--- config.mk ---
export PLATFORM = asap7
export DESIGN_NAME = qspi_arb
export DESIGN_NICKNAME = d
export VERILOG_FILES = /design/src/rtl/qspi_arb_pkg.sv /design/src/rtl/qspi_arb_age.sv /design/src/rtl/qspi_arb.sv
export SDC_FILE = /design/constraint.sdc
export NUM_CORES = 1
export LEC_CHECK = 0
export BUFFER_PORTS_ARGS = -buffer_cell BUFx2_ASAP7_75t_R
export CAP_MARGIN = 0
export CORE_UTILIZATION = 44
export CORNER = TC
export CTS_BUF_LIST = BUFx4_ASAP7_75t_R BUFx8_ASAP7_75t_R BUFx16f_ASAP7_75t_R
export CTS_CLUSTER_SIZE = 14
export DETAILED_ROUTE_END_ITERATION = 7
export MAX_ROUTING_LAYER = M5
export PLACE_DENSITY = 0.78
export SYNTH_ARGS = -nofsm -noshare
export SYNTH_HDL_FRONTEND = slang
export SYNTH_SLANG_ARGS = --single-unit
--- constraint.sdc ---
# times in ps, capacitances in fF
create_clock -name clk -period 680 [get_ports clk]
set_input_delay 68 -clock clk [delete_from_list [all_inputs] [get_ports clk]]
set_output_delay 68 -clock clk [all_outputs]
set_load 2 [all_outputs]
--- src/rtl/qspi_arb_pkg.sv ---
// Shared definitions for the QSPI arbiter slice.
//   state_t      : controller state encoding (IDLE -> WAIT -> RELEASE)
//   REQ_I/D/X    : requester index constants used to record the owner
//   tag_w()      : line tag width from physical address width and line length
package qspi_arb_pkg;

  typedef enum logic [1:0] {
    ST_IDLE    = 2'd0,
    ST_WAIT    = 2'd1,
    ST_RELEASE = 2'd2
  } state_t;

  localparam logic [1:0] REQ_I = 2'd0;
  localparam logic [1:0] REQ_D = 2'd1;
  localparam logic [1:0] REQ_X = 2'd2;

  function automatic int tag_w(input int pa, input int line_length);
    return pa - $clog2(line_length);
  endfunction

endpackage

--- src/rtl/qspi_arb_age.sv ---
// Saturating age counter for one ageing requester.
//   clk, reset : clock, asynchronous active-low reset
//   inc        : requester lost an arbitration it took part in
//   clr        : requester won, or was not requesting at arbitration
//   sat        : counter has reached AGE_MAX; requester must win next time
module qspi_arb_age
  import qspi_arb_pkg::*;
#(
  parameter int AGE_MAX = 7
) (
  input  logic clk,
  input  logic reset,
  input  logic inc,
  input  logic clr,
  output logic sat
);

  localparam int CW = $clog2(AGE_MAX + 1);

  logic [CW-1:0] cnt;

  always_ff @(posedge clk or negedge reset) begin
    if (!reset) begin
      cnt <= '0;
    end else if (clr) begin
      cnt <= '0;
    end else if (inc && !sat) begin
      cnt <= cnt + CW'(1);
    end
  end

  assign sat = (cnt == CW'(AGE_MAX));

endmodule

--- src/rtl/qspi_arb.sv ---
// Arbiter for the single QSPI line-transfer engine.
// Three requesters (icache refill i_*, dcache d_*, auxiliary x_*) compete;
// one transaction is run at a time. The winner's tag, memory select and
// direction are latched and held on q_* for the whole line transfer.
//   clk, reset     : clock, asynchronous active-low reset
//   *_req/_tag/... : requester inputs (level requests)
//   *_gnt          : requester owns the engine
//   *_done         : one-cycle completion pulse to the owner
//   q_req/q_*      : request and latched transfer fields to the engine
//   q_done         : engine finished the line
//   q_abort, err   : watchdog expiry; pulse together with the owner's *_done
module qspi_arb
  import qspi_arb_pkg::*;
#(
  parameter  int PA          = 24,
  parameter  int LINE_LENGTH = 4,
  parameter  int AGE_MAX     = 7,
  parameter  int TIMEOUT     = 255,
  localparam int TW          = tag_w(PA, LINE_LENGTH)
) (
  input  logic          clk,
  input  logic          reset,
  input  logic          i_req,
  input  logic [TW-1:0] i_tag,
  input  logic [1:0]    i_mem,
  output logic          i_gnt,
  output logic          i_done,
  input  logic          d_req,
  input  logic          d_write,
  input  logic [TW-1:0] d_tag,
  input  logic [1:0]    d_mem,
  output logic          d_gnt,
  output logic          d_done,
  input  logic          x_req,
  input  logic          x_write,
  input  logic [TW-1:0] x_tag,
  input  logic [1:0]    x_mem,
  output logic          x_gnt,
  output logic          x_done,
  output logic          q_req,
  output logic          q_i_d,
  output logic          q_write,
  output logic [TW-1:0] q_paddr,
  output logic [1:0]    q_mem,
  input  logic          q_done,
  output logic          q_abort,
  output logic          err
);

  localparam int WD_W = $clog2(TIMEOUT + 1);

  state_t          state;
  logic [1:0]      owner;
  logic [WD_W-1:0] wd;
  logic [1:0]      win;
  logic            any_req;
  logic            arb;
  logic            i_sat, x_sat;

  assign any_req = i_req | d_req | x_req;
  assign arb     = (state == ST_IDLE) && any_req;

  // A saturated counter only forces a win while that requester still asks;
  // otherwise plain priority d > i > x applies.
  always_comb begin
    win = REQ_X;
    if (i_req && i_sat)      win = REQ_I;
    else if (x_req && x_sat) win = REQ_X;
    else if (d_req)          win = REQ_D;
    else if (i_req)          win = REQ_I;
  end

  qspi_arb_age #(.AGE_MAX(AGE_MAX)) u_age_i (
    .clk   (clk),
    .reset (reset),
    .inc   (arb && i_req && (win != REQ_I)),
    .clr   (arb && (!i_req || (win == REQ_I))),
    .sat   (i_sat)
  );

  qspi_arb_age #(.AGE_MAX(AGE_MAX)) u_age_x (
    .clk   (clk),
    .reset (reset),
    .inc   (arb && x_req && (win != REQ_X)),
    .clr   (arb && (!x_req || (win == REQ_X))),
    .sat   (x_sat)
  );

  always_ff @(posedge clk or negedge reset) begin
    if (!reset) begin
      state   <= ST_IDLE;
      owner   <= REQ_I;
      wd      <= '0;
      i_gnt   <= 1'b0;
      d_gnt   <= 1'b0;
      x_gnt   <= 1'b0;
      i_done  <= 1'b0;
      d_done  <= 1'b0;
      x_done  <= 1'b0;
      q_req   <= 1'b0;
      q_i_d   <= 1'b0;
      q_write <= 1'b0;
      q_paddr <= '0;
      q_mem   <= '0;
      q_abort <= 1'b0;
      err     <= 1'b0;
    end else begin
      i_done  <= 1'b0;
      d_done  <= 1'b0;
      x_done  <= 1'b0;
      q_abort <= 1'b0;
      err     <= 1'b0;
      case (state)
        ST_IDLE: begin
          if (any_req) begin
            state <= ST_WAIT;
            owner <= win;
            wd    <= '0;
            q_req <= 1'b1;
            i_gnt <= (win == REQ_I);
            d_gnt <= (win == REQ_D);
            x_gnt <= (win == REQ_X);
            q_i_d <= (win == REQ_I);
            case (win)
              REQ_D: begin
                q_write <= d_write;
                q_paddr <= d_tag;
                q_mem   <= d_mem;
              end
              REQ_X: begin
                q_write <= x_write;
                q_paddr <= x_tag;
                q_mem   <= x_mem;
              end
              default: begin
                q_write <= 1'b0;
                q_paddr <= i_tag;
                q_mem   <= i_mem;
              end
            endcase
          end
        end
        ST_WAIT: begin
          // q_done on the expiry cycle wins over the watchdog: no abort, no err.
          if (q_done || (wd == WD_W'(TIMEOUT - 1))) begin
            state   <= ST_RELEASE;
            q_req   <= 1'b0;
            i_gnt   <= 1'b0;
            d_gnt   <= 1'b0;
            x_gnt   <= 1'b0;
            i_done  <= (owner == REQ_I);
            d_done  <= (owner == REQ_D);
            x_done  <= (owner == REQ_X);
            q_abort <= !q_done;
            err     <= !q_done;
          end else begin
            wd <= wd + WD_W'(1);
          end
        end
        ST_RELEASE: begin
          state <= ST_IDLE;
          wd    <= '0;
        end
        default: state <= ST_IDLE;
      endcase
    end
  end

endmodule

* After elaboration in Yosys (flattened, before gate mapping)
Cells that the tools add are included.
** Storage, ports and cells
- Input bits :: 80
- Word-level logic and storage cells :: 100
- Register bits after elaboration :: 52
** Cells by class
- Reductions and logical operators :: 31
- Mux-type cells :: 34
- Eq/ne operators :: 13
- Add/sub/neg operators :: 3
- Bitwise logic cells :: 2
** Operators by type and width (number)
- case mux 22 bit (2 select lines) :: 1
- case mux 8 bit (3 select lines) :: 1
- two-way mux 8 bit :: 2
- two-way mux 1 bit :: 13
- two-way mux 2 bit :: 6
- two-way mux 3 bit :: 4
- logical AND 1 bit :: 11
- case mux 1 bit (2 select lines) :: 5
- adder 8 x 1 -> 8 bit, second input constant :: 1
- equality test 8 bit, second input constant :: 1
- != test 2 bit, second input constant :: 4
- case mux 2 bit (2 select lines) :: 2
- nonzero test 2 bit :: 4
- adder 3 x 1 -> 3 bit, second input constant :: 2
- equality test 2 x 1 -> 1 bit, second input constant :: 3
- equality test 2 bit, second input constant :: 3
- equality test 3 bit, second input constant :: 2
- zero test 2 bit :: 3
- AND reduction 3 bit :: 2
- zero test 1 bit :: 5
- AND reduction 2 bit :: 2
- logical OR 1 bit :: 3
- nonzero test 3 bit :: 1
- bitwise OR 1 bit :: 2

* Longest topological paths before layout
Gate-level depths: netlist of run 1.
- Word-level depth :: 9
- Gate-level depth with buffers :: 8
- Gate-level depth less buffers :: 5

* Cells and area by module
From an unflattened synthesis of run 1, not the netlist that was laid out.
** Unflattened totals
- Cell total of the unflattened synthesis :: 294
- Area, all modules :: 41.903 µm²
** By module, submodules not included
- qspi_arb :: sequential area each 17.438 µm², area an instance 37.237 µm², cells an instance 260, times used 1
- qspi_arb_age :: sequential area each 1.137 µm², area an instance 2.333 µm², cells an instance 17, times used 2

* Worst setup path before layout of run 1
No wires, ideal clock.
- Path type :: input to register
- Start :: in i_req
- End :: reg q_mem[0]
- Stages :: 8
- Arrival time :: 250.4 ps
- Data required time :: 658.8 ps
- Path slack :: 408.4 ps
- Cell sequence :: BUFx6f INVx2 OR4x1 BUFx6f OAI21x1 AND2x4 BUFx6f AO221x1
** On the way
- Cells in the longest elaborated chain, start to end :: 6
** Ends and longest elaborated chain
- start: declaration :: RTL line qspi_arb.sv:23 : input logic i_req,
- two-way mux 2 bit :: RTL line qspi_arb.sv:70 : else if (i_req) win = REQ_I;
- two-way mux 2 bit :: RTL line qspi_arb.sv:69 : else if (d_req) win = REQ_D;
- two-way mux 2 bit :: RTL line qspi_arb.sv:68 : else if (x_req && x_sat) win = REQ_X;
- two-way mux 2 bit :: RTL line qspi_arb.sv:67 : if (i_req && i_sat) win = REQ_I;
- equality test 2 bit or equality test 2 x 1 -> 1 bit (tied branches) :: RTL line qspi_arb.sv:124 : case (win)
- case mux 2 bit (2 select lines) :: RTL line qspi_arb.sv:124
- end signal: assignment :: RTL line qspi_arb.sv:128 : q_mem <= d_mem;
- end signal: assignment :: RTL line qspi_arb.sv:133 : q_mem <= x_mem;
- end signal: assignment :: RTL line qspi_arb.sv:138 : q_mem <= i_mem;
- end: declaration :: RTL line qspi_arb.sv:44 : output logic [1:0] q_mem,
Several ways; a longest one is shown, not always the timed one.
A chain may end at the register's enable or synchronous reset.

* Final worst setup path of run 1
- Start :: reg u_age_i.cnt[0]
- End :: reg q_paddr[19]
** On the way
- Cells in the longest elaborated chain, start to end :: 5
** Ends and longest elaborated chain
- start: declaration :: RTL line qspi_arb_age.sv:20 : logic [CW-1:0] cnt;
- start signal: assignment :: RTL line qspi_arb_age.sv:28 : cnt <= cnt + CW'(1);
- equality test 3 bit (*) :: RTL line qspi_arb_age.sv:32 : assign sat = (cnt == CW'(AGE_MAX));
- logical AND 1 bit (*) :: RTL line qspi_arb.sv:67
- two-way mux 2 bit (*) :: RTL line qspi_arb.sv:67
- equality test 2 bit or equality test 2 x 1 -> 1 bit (tied branches) :: RTL line qspi_arb.sv:124
- case mux 22 bit (2 select lines) (*) :: RTL line qspi_arb.sv:124
- end signal: assignment :: RTL line qspi_arb.sv:127 : q_paddr <= d_tag;
- end signal: assignment :: RTL line qspi_arb.sv:132 : q_paddr <= x_tag;
- end signal: assignment :: RTL line qspi_arb.sv:137 : q_paddr <= i_tag;
- end: declaration :: RTL line qspi_arb.sv:43 : output logic [TW-1:0] q_paddr,
Every way passes the cells marked *; elsewhere a longest branch is shown, timed or not.

==> results of run 1 <==
-- how the worst max path moves through the flow --
stage / endpoint / slack (ps) / cells after the start
after detailed placement: q_paddr[19] / 337 / 6
after global routing: q_paddr[19] / 346 / 4
final: q_paddr[19] / 353 / 4
after floorplan: q_mem[0] / 408 / 8
after global placement: q_paddr[17] / 346 / 6
after CTS: q_paddr[19] / 359 / 4
-- cell usage after synthesis --
| cell type | instances |
|---|---|
| AND2x2 | 27 |
| AND2x4 | 1 |
| AND3x1 | 25 |
| AND3x2 | 1 |
| AND4x1 | 1 |
| AND5x1 | 8 |
| AO21x1 | 19 |
| AO21x2 | 1 |
| AO221x1 | 10 |
| AO32x1 | 1 |
| AO33x2 | 15 |
| AOI211x1 | 1 |
| AOI21x1 | 3 |
| BUFx2 | 12 |
| BUFx3 | 3 |
| BUFx6f | 5 |
| DFFASRHQNx1 | 52 |
| INVx1 | 47 |
| INVx2 | 1 |
| NAND2x1 | 8 |
| NOR2x1 | 3 |
| OA21x2 | 1 |
| OAI21x1 | 8 |
| OR2x2 | 3 |
| OR3x1 | 22 |
| OR4x1 | 8 |
| OR5x1 | 2 |
| TIEHIx1 | 1 |
| XOR2x2 | 5 |
-- where the power goes --
part	switching [µW]	internal, µW
Sequential	20.8	132
Clock	26.2	16.4
Combinational	112	104
-- per-layer routing --
metal | share of wire, % | global-route usage (%)
M3 | 49 | 16.9
M6 | 0 | -
M7 | 0 | -
M2 | 32 | 17.1
M4 | 12 | 3.15
M5 | 7.8 | 4.20
-- worst reg2reg max path, stage by stage (launching register included) --
cell and delay (ps):
DFFASRHQNx1 90, OR4x1 83, AO21x2 67, AND2x2 47, AO221x1 36
-- state kept, by name (all words and copies together) (netlist names), 2 cells and up --
name / count
q_paddr: 22
u_age_x.cnt: 3
owner: 2
q_mem: 2
state: 2
wd: 8
u_age_i.cnt: 3
-- final cells by class --
class	count	area, µm²	share of cell area, %
Sequential cell	52	19.7	37.2
Multi-Input combinational cell	173	17.9	33.8
Timing Repair Buffer	114	8.31	15.7
Tie cell	52	2.27	4.29
Inverter	48	2.11	3.99
Tap cell	70	2.04	3.85
Clock buffer	6	0.612	1.15
Clock inverter	1	0.0583	0.110
-- stage by stage --
stage	area (µm²)	cells	util (%)
6_report	53.0	516	58.1
5_1_grt	53.0	516	58.1
4_1_cts	53.0	516	58.1
3_5_place_dp	52.4	509	57.3
3_3_place_gp	52.4	509	57.3
2_1_floorplan	43.9	345	-
-- cell families (layout without fill, tap and decap cells) --
logic type | after synthesis | count (layout) | share of synthesized area, %
AND/OR/NAND/NOR | 109 | 109 | 24.1
buffers and inverters | 68 | 169 | 9.56
AO/OA/AOI/OAI | 59 | 59 | 17.0
flip-flops | 52 | 52 | 47.3
XOR/XNOR | 5 | 5 | 1.93
other | 1 | 52 | 0.105
==> run_results.csv, run 1 <==
group,metric,value,unit
finish,layout_common_cells,"114 x BUFx2, 52 x DFFASRHQNx1, 52 x TIEHIx1",
power,ir_drop,1870,µV
synth,avgSynthCellArea,0.142,µm²
synth,ys.warnings.count,1,
synth,synth_area,41.7,µm²
clocking,cts_buffers,5,
drt,post_drt_via_cell_ratio,6.60,
clocking,cts_tree,"built",
sta,fin_crit,327,ps
floorplan,io_pins,115,
placed_design,pre_cts_slack,337,ps
finish,fill_cells,503,
drt,drtAntennaViolNets,0,
clocking,clkLatencyLatePin,58,ps
floorplan,die_h,11.7,µm
sta,relSlewSlack,29.6,%
critical_path,start_kind,"flip-flop",
synth,synth_seq_area_share,47.3,%
critical_path,critPathKind,"flip-flop to flip-flop",
critical_path,max_stage_delay,90,ps
run_status,outcome,"finished, final reports clean",
finish,area_delta_synth_final,27.3,%
floorplan,start_util,45.6,%
critical_path,r2r_cells,4,
clocking,clock_path_buffers,2,
clocking,postCtsSetupBuffers,0,
global_routing,grt_pass1_vias,3400,
floorplan,dieArea,138,µm²
floorplan,core_area,91.3,µm²
worst_hold_path,whs_path_depth,2,
critical_path,regToRegStartpoint,"u_age_i.cnt[0]",
sta,fmax,3060,MHz
drt,route.m3.wl,458,µm
synth,synth.top_cell.area_share,47.3,%
drt,remaining_drc_errors,0,
drt,routed_wl,938,µm
sta,setup_tns,0,ps
critical_path,cp_num_buf_inv,0,
finish,final_nets,526,
finish,mostFrequentLayoutCell,"BUFx2",
floorplan,die_w,11.7,µm
finish,insertedDiodeCount,0,
sta,hold_viol,0,
critical_path,critPathMaxFanout,17,
critical_path,crit_start,"u_age_i.cnt[0]",
global_routing,grt_pass1_wl,1500,µm
worst_hold_path,min_from,"x_tag[20]",
clocking,cts.clk_slew.worst_paths,26,ps
global_routing,grt_usage,10.9,%
drt,drtIter0Drc,109,
synth,ys_ff_latch,52,
sta,setup_viol,0,
critical_path,path_cells,"OR4x1 -> AO21x2 -> AND2x2 -> AO221x1",
synth,yosysTopAreaCell,"DFFASRHQNx1",
clocking,post_cts_resized,0,
finish,layout-drive-gt1-share,39.5,%
clocking,htreeDepth,2,
clocking,cts-root-buf,"BUFx4",
clocking,hold_buffers,0,
drt,wl_per_cell,1.82,µm
sta,skew,3.32,ps
placed_design,port_buffers,114,
drt,drtPass1Iterations,4,
power,leakage,0.0346,µW
sta,whs,30.2,ps
synth,synth_cells,294,
synth,synth_area_leaders,"DFFASRHQNx1 47%, AND2x2 5.7%, AND3x1 5.3%",
global_routing,grt-ovfl-total,0,
critical_path,r2r_end,"q_paddr[19]",
flow_run,drv_cap,0,
critical_path,required,733,ps
sta,slew_viol_final,0,
global_routing,grt_max_degree,53,
synth,ys_types,29,
sta,post-route-period-util,48.1,%
power,power_density,7780,mW/mm²
clocking,clock-sinks,52,
power,total_power,413,µW
sta,final.setup.worst_slack,353,ps
critical_path,critical_path_arrival,380,ps
critical_path,worst_path_max_delay_cell,"DFFASRHQNx1",
drt,wl_m2,297,µm
floorplan,num_rows,35,
critical_path,reg2reg_slack,353,ps
sta,tightest_slew,225,ps
critical_path,cpLargestDelayFamily,"simple AND/OR/NAND/NOR gates",
sta,rsz0062_at_grt,"false",
placed_design,place_congestion,0.578,
critical_path,cp-end-kind,"flip-flop",
drt,vias,3407,
worst_hold_path,hold_path_class,"input pin to flip-flop",
drt,wl_m4,108,µm
placed_design,hpwl,713,µm
worst_hold_path,hold_end,"q_paddr[20]",
(Power assumes the default switching activity.)
==> run 2, diff against run 1 <==
- clock period: 680 -> 337 ps (I/O delays scaled with it)
==> run 2 against run 1 <==
Against the previous run: wire length increased by 3.0%; hold slack worse by 21 ps; sequential share of layout area down 1.3 points; power up 110%; first-iteration DRC count grew 29%; register-to-register slack lost 320 ps; combinational power is 120% higher; global-route usage up 0.50 points; critical path depth up 2; clock power rose by 130%; flip-flop and latch count did not move; sequential power increased by 99%; critical path type unchanged.
==> run_results.csv, run 2 (synthesis gave the netlist of run 1 again) <==
group,metric,value,unit
sta,fin_crit,305,ps
floorplan,die_h,11.7,µm
drt,maxUsedRoutingLayer,"M5",
global_routing,grt_max_degree,53,
sta,relSlewSlack,26.8,%
drt,route.m3.wl,460,µm
finish,fill_cells,490,
clocking,cts-root-buf,"BUFx4",
sta,hold_viol,0,
floorplan,io_pins,115,
critical_path,r2r_end,"q_paddr[13]",
power,power_density,15900,mW/mm²
sta,whs,8.91,ps
worst_hold_path,min_from,"x_tag[4]",
sta,post-route-period-util,90.6,%
sta,rsz0062_at_grt,"false",
drt,drtIter0Drc,141,
floorplan,core_area,91.3,µm²
sta,tightest_slew,234,ps
clocking,cts.clk_slew.worst_paths,31,ps
run_status,outcome,"finished, final reports clean",
worst_hold_path,hold_end,"q_paddr[4]",
placed_design,place_congestion,0.583,
sta,setup_viol,0,
sta,setup_tns,0,ps
placed_design,dp_cells,516,
global_routing,grt_pass1_vias,3424,
drt,drtAntennaViolNets,0,
power,ir_drop,4000,µV
global_routing,grt_usage,11.4,%
sta,fmax,3270,MHz
clocking,cts_buffers,5,
drt,remaining_drc_errors,0,
critical_path,regToRegStartpoint,"u_age_x.cnt[0]",
finish,reg_top3,"q_paddr x22, wd x8",
finish,insertedDiodeCount,0,
placed_design,port_buffers,114,
flow_run,drv_cap,0,
finish,instances_no_fill,541,
drt,post_drt_via_cell_ratio,6.53,
sta,slew_viol_final,0,
placed_design,hpwl,736,µm
drt,routed_wl,966,µm
clocking,htreeDepth,2,
drt,wl_m2,307,µm
drt,vias,3534,
global_routing,grt_pass1_wl,1570,µm
critical_path,critPathMaxFanout,17,
drt,wl_per_cell,1.79,µm
clocking,clkLatencyLatePin,60,ps
finish,layout-drive-gt1-share,42.7,%
clocking,clock_path_buffers,2,
floorplan,dieArea,138,µm²
critical_path,reg2reg_slack,32,ps
finish,mostFrequentLayoutCell,"BUFx2",
critical_path,required,380,ps
drt,wl_m4,117,µm
finish,area_delta_synth_final,32.1,%
finish,largest_reg_flops,22,
finish,largest-register,"q_paddr",
floorplan,start_util,45.6,%
worst_hold_path,whs_path_depth,3,
power,leakage,0.0369,µW
drt,drtPass1Iterations,4,
clocking,clock-sinks,52,
clocking,cts_tree,"built",
clocking,post_cts_resized,0,
floorplan,num_rows,35,
critical_path,critical_path_arrival,348,ps
worst_hold_path,hold_path_class,"input pin to flip-flop",
critical_path,critPathKind,"flip-flop to flip-flop",
finish,final_nets,550,
floorplan,die_w,11.7,µm
sta,skew,4.66,ps
global_routing,grt-ovfl-total,0,
finish,layout_common_cells,"131 x BUFx2, 52 x DFFASRHQNx1, 52 x TIEHIx1",
critical_path,start_kind,"flip-flop",
critical_path,cp-end-kind,"flip-flop",
critical_path,r2r_cells,6,
## run 2: changes by cell type in the layout (fill, tap and decap cells not counted), sizes merged
cell	before	now
BUF	120	144
INV	49	50
## run 2: through the flow
| step | setup WS, ps | util (%) | total power, µW | instance area (µm²) |
|---|---|---|---|---|
| final | 31.6 | 60.2 | 875 | 55.0 |
| after global routing | 25.4 | 60.2 | 910 | 55.0 |
| after CTS | 36.8 | 60.2 | 876 | 55.0 |
| after detailed placement | 55.4 | 58.0 | 762 | 53.0 |
| after global placement | 61.4 | 58.0 | 757 | 53.0 |
| after floorplan | 76.9 | - | 655 | 43.9 |
## run 2: per-layer routing
layer,up-vias,global-route usage (%)
M1,1335,-
M7,-,-
M3,305,17.6
M4,74,3.56
M5,0,4.20
M6,0,-
M2,1820,17.8
## run 2: power by group
group	total, µW	leakage (µW)	internal, µW	switching (µW)
clock	95.9	0.000946	35.7	60.2
combinational	474	0.0274	235	240
sequential	305	0.00855	267	37.9
total	875	0.0369	537	338
## run 2: critical path: stages (launching register included)
cell	delay, ps
DFFASRHQNx1	85
NOR2x1	23
AND3x1	32
AO21x2	48
AND2x2	47
AO221x1	34
BUFx2	19
## run 2: final cells by class
type                    count  area (µm²)  share of cell area (%)
multi-input cells         173        17.9                    32.6
repair buffers            138        10.2                    18.5
inverters                  48        2.11                    3.84
tie cells                  52        2.27                    4.13
well taps                  70        2.04                    3.71
flip-flops and latches     52        19.7                    35.8
clock inverters             2       0.190                   0.344
clock buffers               6       0.612                    1.11
## run 2: what timing repair did
item	4_1_cts	5_1_grt
hold endpoints to repair	9	0
hold buffers	17	0
setup buffers	0	0
## run 2: worst max-delay path by stage
stage	from	endpoint	slack [ps]
6_report	u_age_x.cnt[0]	q_paddr[13]	32
5_1_grt	u_age_x.cnt[0]	q_paddr[13]	25
4_1_cts	u_age_x.cnt[0]	q_paddr[20]	37
3_5_place_dp	u_age_x.cnt[0]	q_paddr[6]	55
3_3_place_gp	u_age_x.cnt[0]	q_write	61
2_1_floorplan	u_age_i.cnt[0]	q_mem[0]	77
==> run 3, diff against run 2 <==
- PLACE_DENSITY: 0.78 -> 0.76
- SETUP_SLACK_MARGIN: not set -> 10.0
==> run 3 against run 2 <==
Against the previous run: non-clock buffer count down 2; critical path depth down 1; final cell count down 0.37%; core utilization down 0.21 points; flip-flop and latch count unchanged; design area down 0.34%; sequential share of layout area up 0.12 points; maximum frequency down 5.4%; clock power down 5.8%; combinational power about the same; count of clock-buffer cells in the layout down 1; worst setup slack worse by 18 ps; critical path type unchanged; highest routed layer unchanged.
==> run_results.csv, run 3 (synthesis gave the netlist of run 1 again) <==
group,metric,value,unit
run_status,outcome,"finished, final reports clean",
floorplan,start_util,45.6,%
global_routing,grt_max_degree,53,
drt,drtIter0Drc,86,
floorplan,die_w,11.7,µm
power,total_power,869,µW
sta,relSlewSlack,27.0,%
clocking,postCtsSetupBuffers,0,
finish,area_delta_synth_final,31.6,%
finish,largest-register,"q_paddr",
critical_path,critPathKind,"flip-flop to flip-flop",
global_routing,grt_pass1_wl,1560,µm
sta,slew_viol_final,0,
sta,whs,4.82,ps
clocking,clock_path_buffers,2,
sta,tightest_slew,234,ps
power,ir_drop,3820,µV
critical_path,critical_path_arrival,380,ps
finish,final_nets,548,
placed_design,place_congestion,0.558,
drt,post_drt_via_cell_ratio,6.47,
clocking,cts-root-buf,"BUFx4",
finish,final_core_util,60.0,%
sta,skew,4.14,ps
floorplan,core_area,91.3,µm²
drt,remaining_drc_errors,0,
drt,wl_per_cell,1.82,µm
drt,vias,3485,
clocking,cts.clk_slew.worst_paths,30,ps
finish,layout-drive-gt1-share,42.4,%
sta,fmax,3100,MHz
sta,fin_crit,323,ps
sta,rsz0062_at_grt,"false",
placed_design,hpwl,737,µm
critical_path,required,394,ps
finish,layout_common_cells,"131 x BUFx2, 52 x DFFASRHQNx1, 52 x TIEHIx1",
power,power_density,15800,mW/mm²
clocking,htreeDepth,2,
global_routing,grt-ovfl-total,0,
drt,drtPass1Iterations,4,
worst_hold_path,hold_path_class,"input pin to flip-flop",
clocking,post_cts_resized,0,
finish,insertedDiodeCount,0,
placed_design,dp_cells,514,
floorplan,num_rows,35,
global_routing,grt_usage,11.3,%
finish,mostFrequentLayoutCell,"BUFx2",
finish,largest_reg_flops,22,
drt,drtAntennaViolNets,0,
clocking,clock-sinks,52,
floorplan,dieArea,138,µm²
global_routing,grt_pass1_vias,3497,
finish,instances_no_fill,539,
sta,setup_tns,0,ps
floorplan,die_h,11.7,µm
clocking,clkLatencyLatePin,59,ps
sta,hold_viol,0,
sta,setup_viol,0,
power,leakage,0.0366,µW
critical_path,critPathMaxFanout,17,
placed_design,port_buffers,114,
critical_path,start_kind,"flip-flop",
sta,post-route-period-util,95.8,%
drt,routed_wl,980,µm
clocking,cts_buffers,5,
clocking,cts_tree,"built",
flow_run,drv_cap,0,
finish,reg_top3,"q_paddr x22, wd x8",
critical_path,cp-end-kind,"flip-flop",
floorplan,io_pins,115,
## run 3: changes by cell type in the layout (fill, tap and decap cells not counted)
cell,previous run,this run
BUFx3,7,4
BUFx4,6,5
BUFx6f,0,1
INVx2,1,2
INVx3,0,1
INVx5,1,0
## run 3: final cells by class
type | instances | area (µm²)
inverter | 48 | 2.11
clock buffer | 5 | 0.510
timing repair buffer | 136 | 10.0
fill | 507 | 36.5
multi-input combinational | 173 | 17.9
clock inverter | 3 | 0.219
tap | 70 | 2.04
sequential | 52 | 19.7
tie | 52 | 2.27
## run 3: per-layer routing
layer	vias to the layer above	GRT usage (%)	routed length [µm]
M3	258	17.3	464
M4	83	3.15	97
M7	-	-	0
M2	1813	17.8	330
M5	0	4.35	88
M6	0	-	0
M1	1331	-	-
## run 3: path summary, 6_finish.rpt
path / startpoint / end / slack [ps] / cells past startpoint
worst min register to register: q_req / q_req / 56 / 1
worst min-delay path: d_write / q_write / 5 / 3
worst max-delay path: u_age_i.cnt[1] / q_paddr[6] / 14 / 5
min in group asynchronous: reset / wd[6] / 12 / 1
worst max register to register: u_age_i.cnt[1] / q_paddr[6] / 14 / 5
max in group asynchronous: reset / q_paddr[20] / 275 / 1
## run 3: where the power goes
part	total [µW]	internal (µW)	switching (µW)
Clock	90.3	30.6	59.7
Combinational	474	235	239
Sequential	304	267	37.4
## run 3: what timing repair did
action / in CTS / in global routing
setup endpoints to repair: 0 / 0
hold buffers: 17 / 0
hold endpoints to repair: 9 / 0
## run 3: critical path, stage by stage, from the launching register on
cell	delay, ps
DFFASRHQNx1	79
OR4x1	74
AO21x2	60
AND2x2	46
AO221x1	35
BUFx2	19
## run 3: per-stage QoR
step	cell area (µm²)	worst slack [ps]
after floorplan	43.9	76.9
after global placement	52.9	47.0
after detailed placement	52.9	42.3
after CTS	54.8	22.2
after global routing	54.8	12.7
final	54.8	14.0
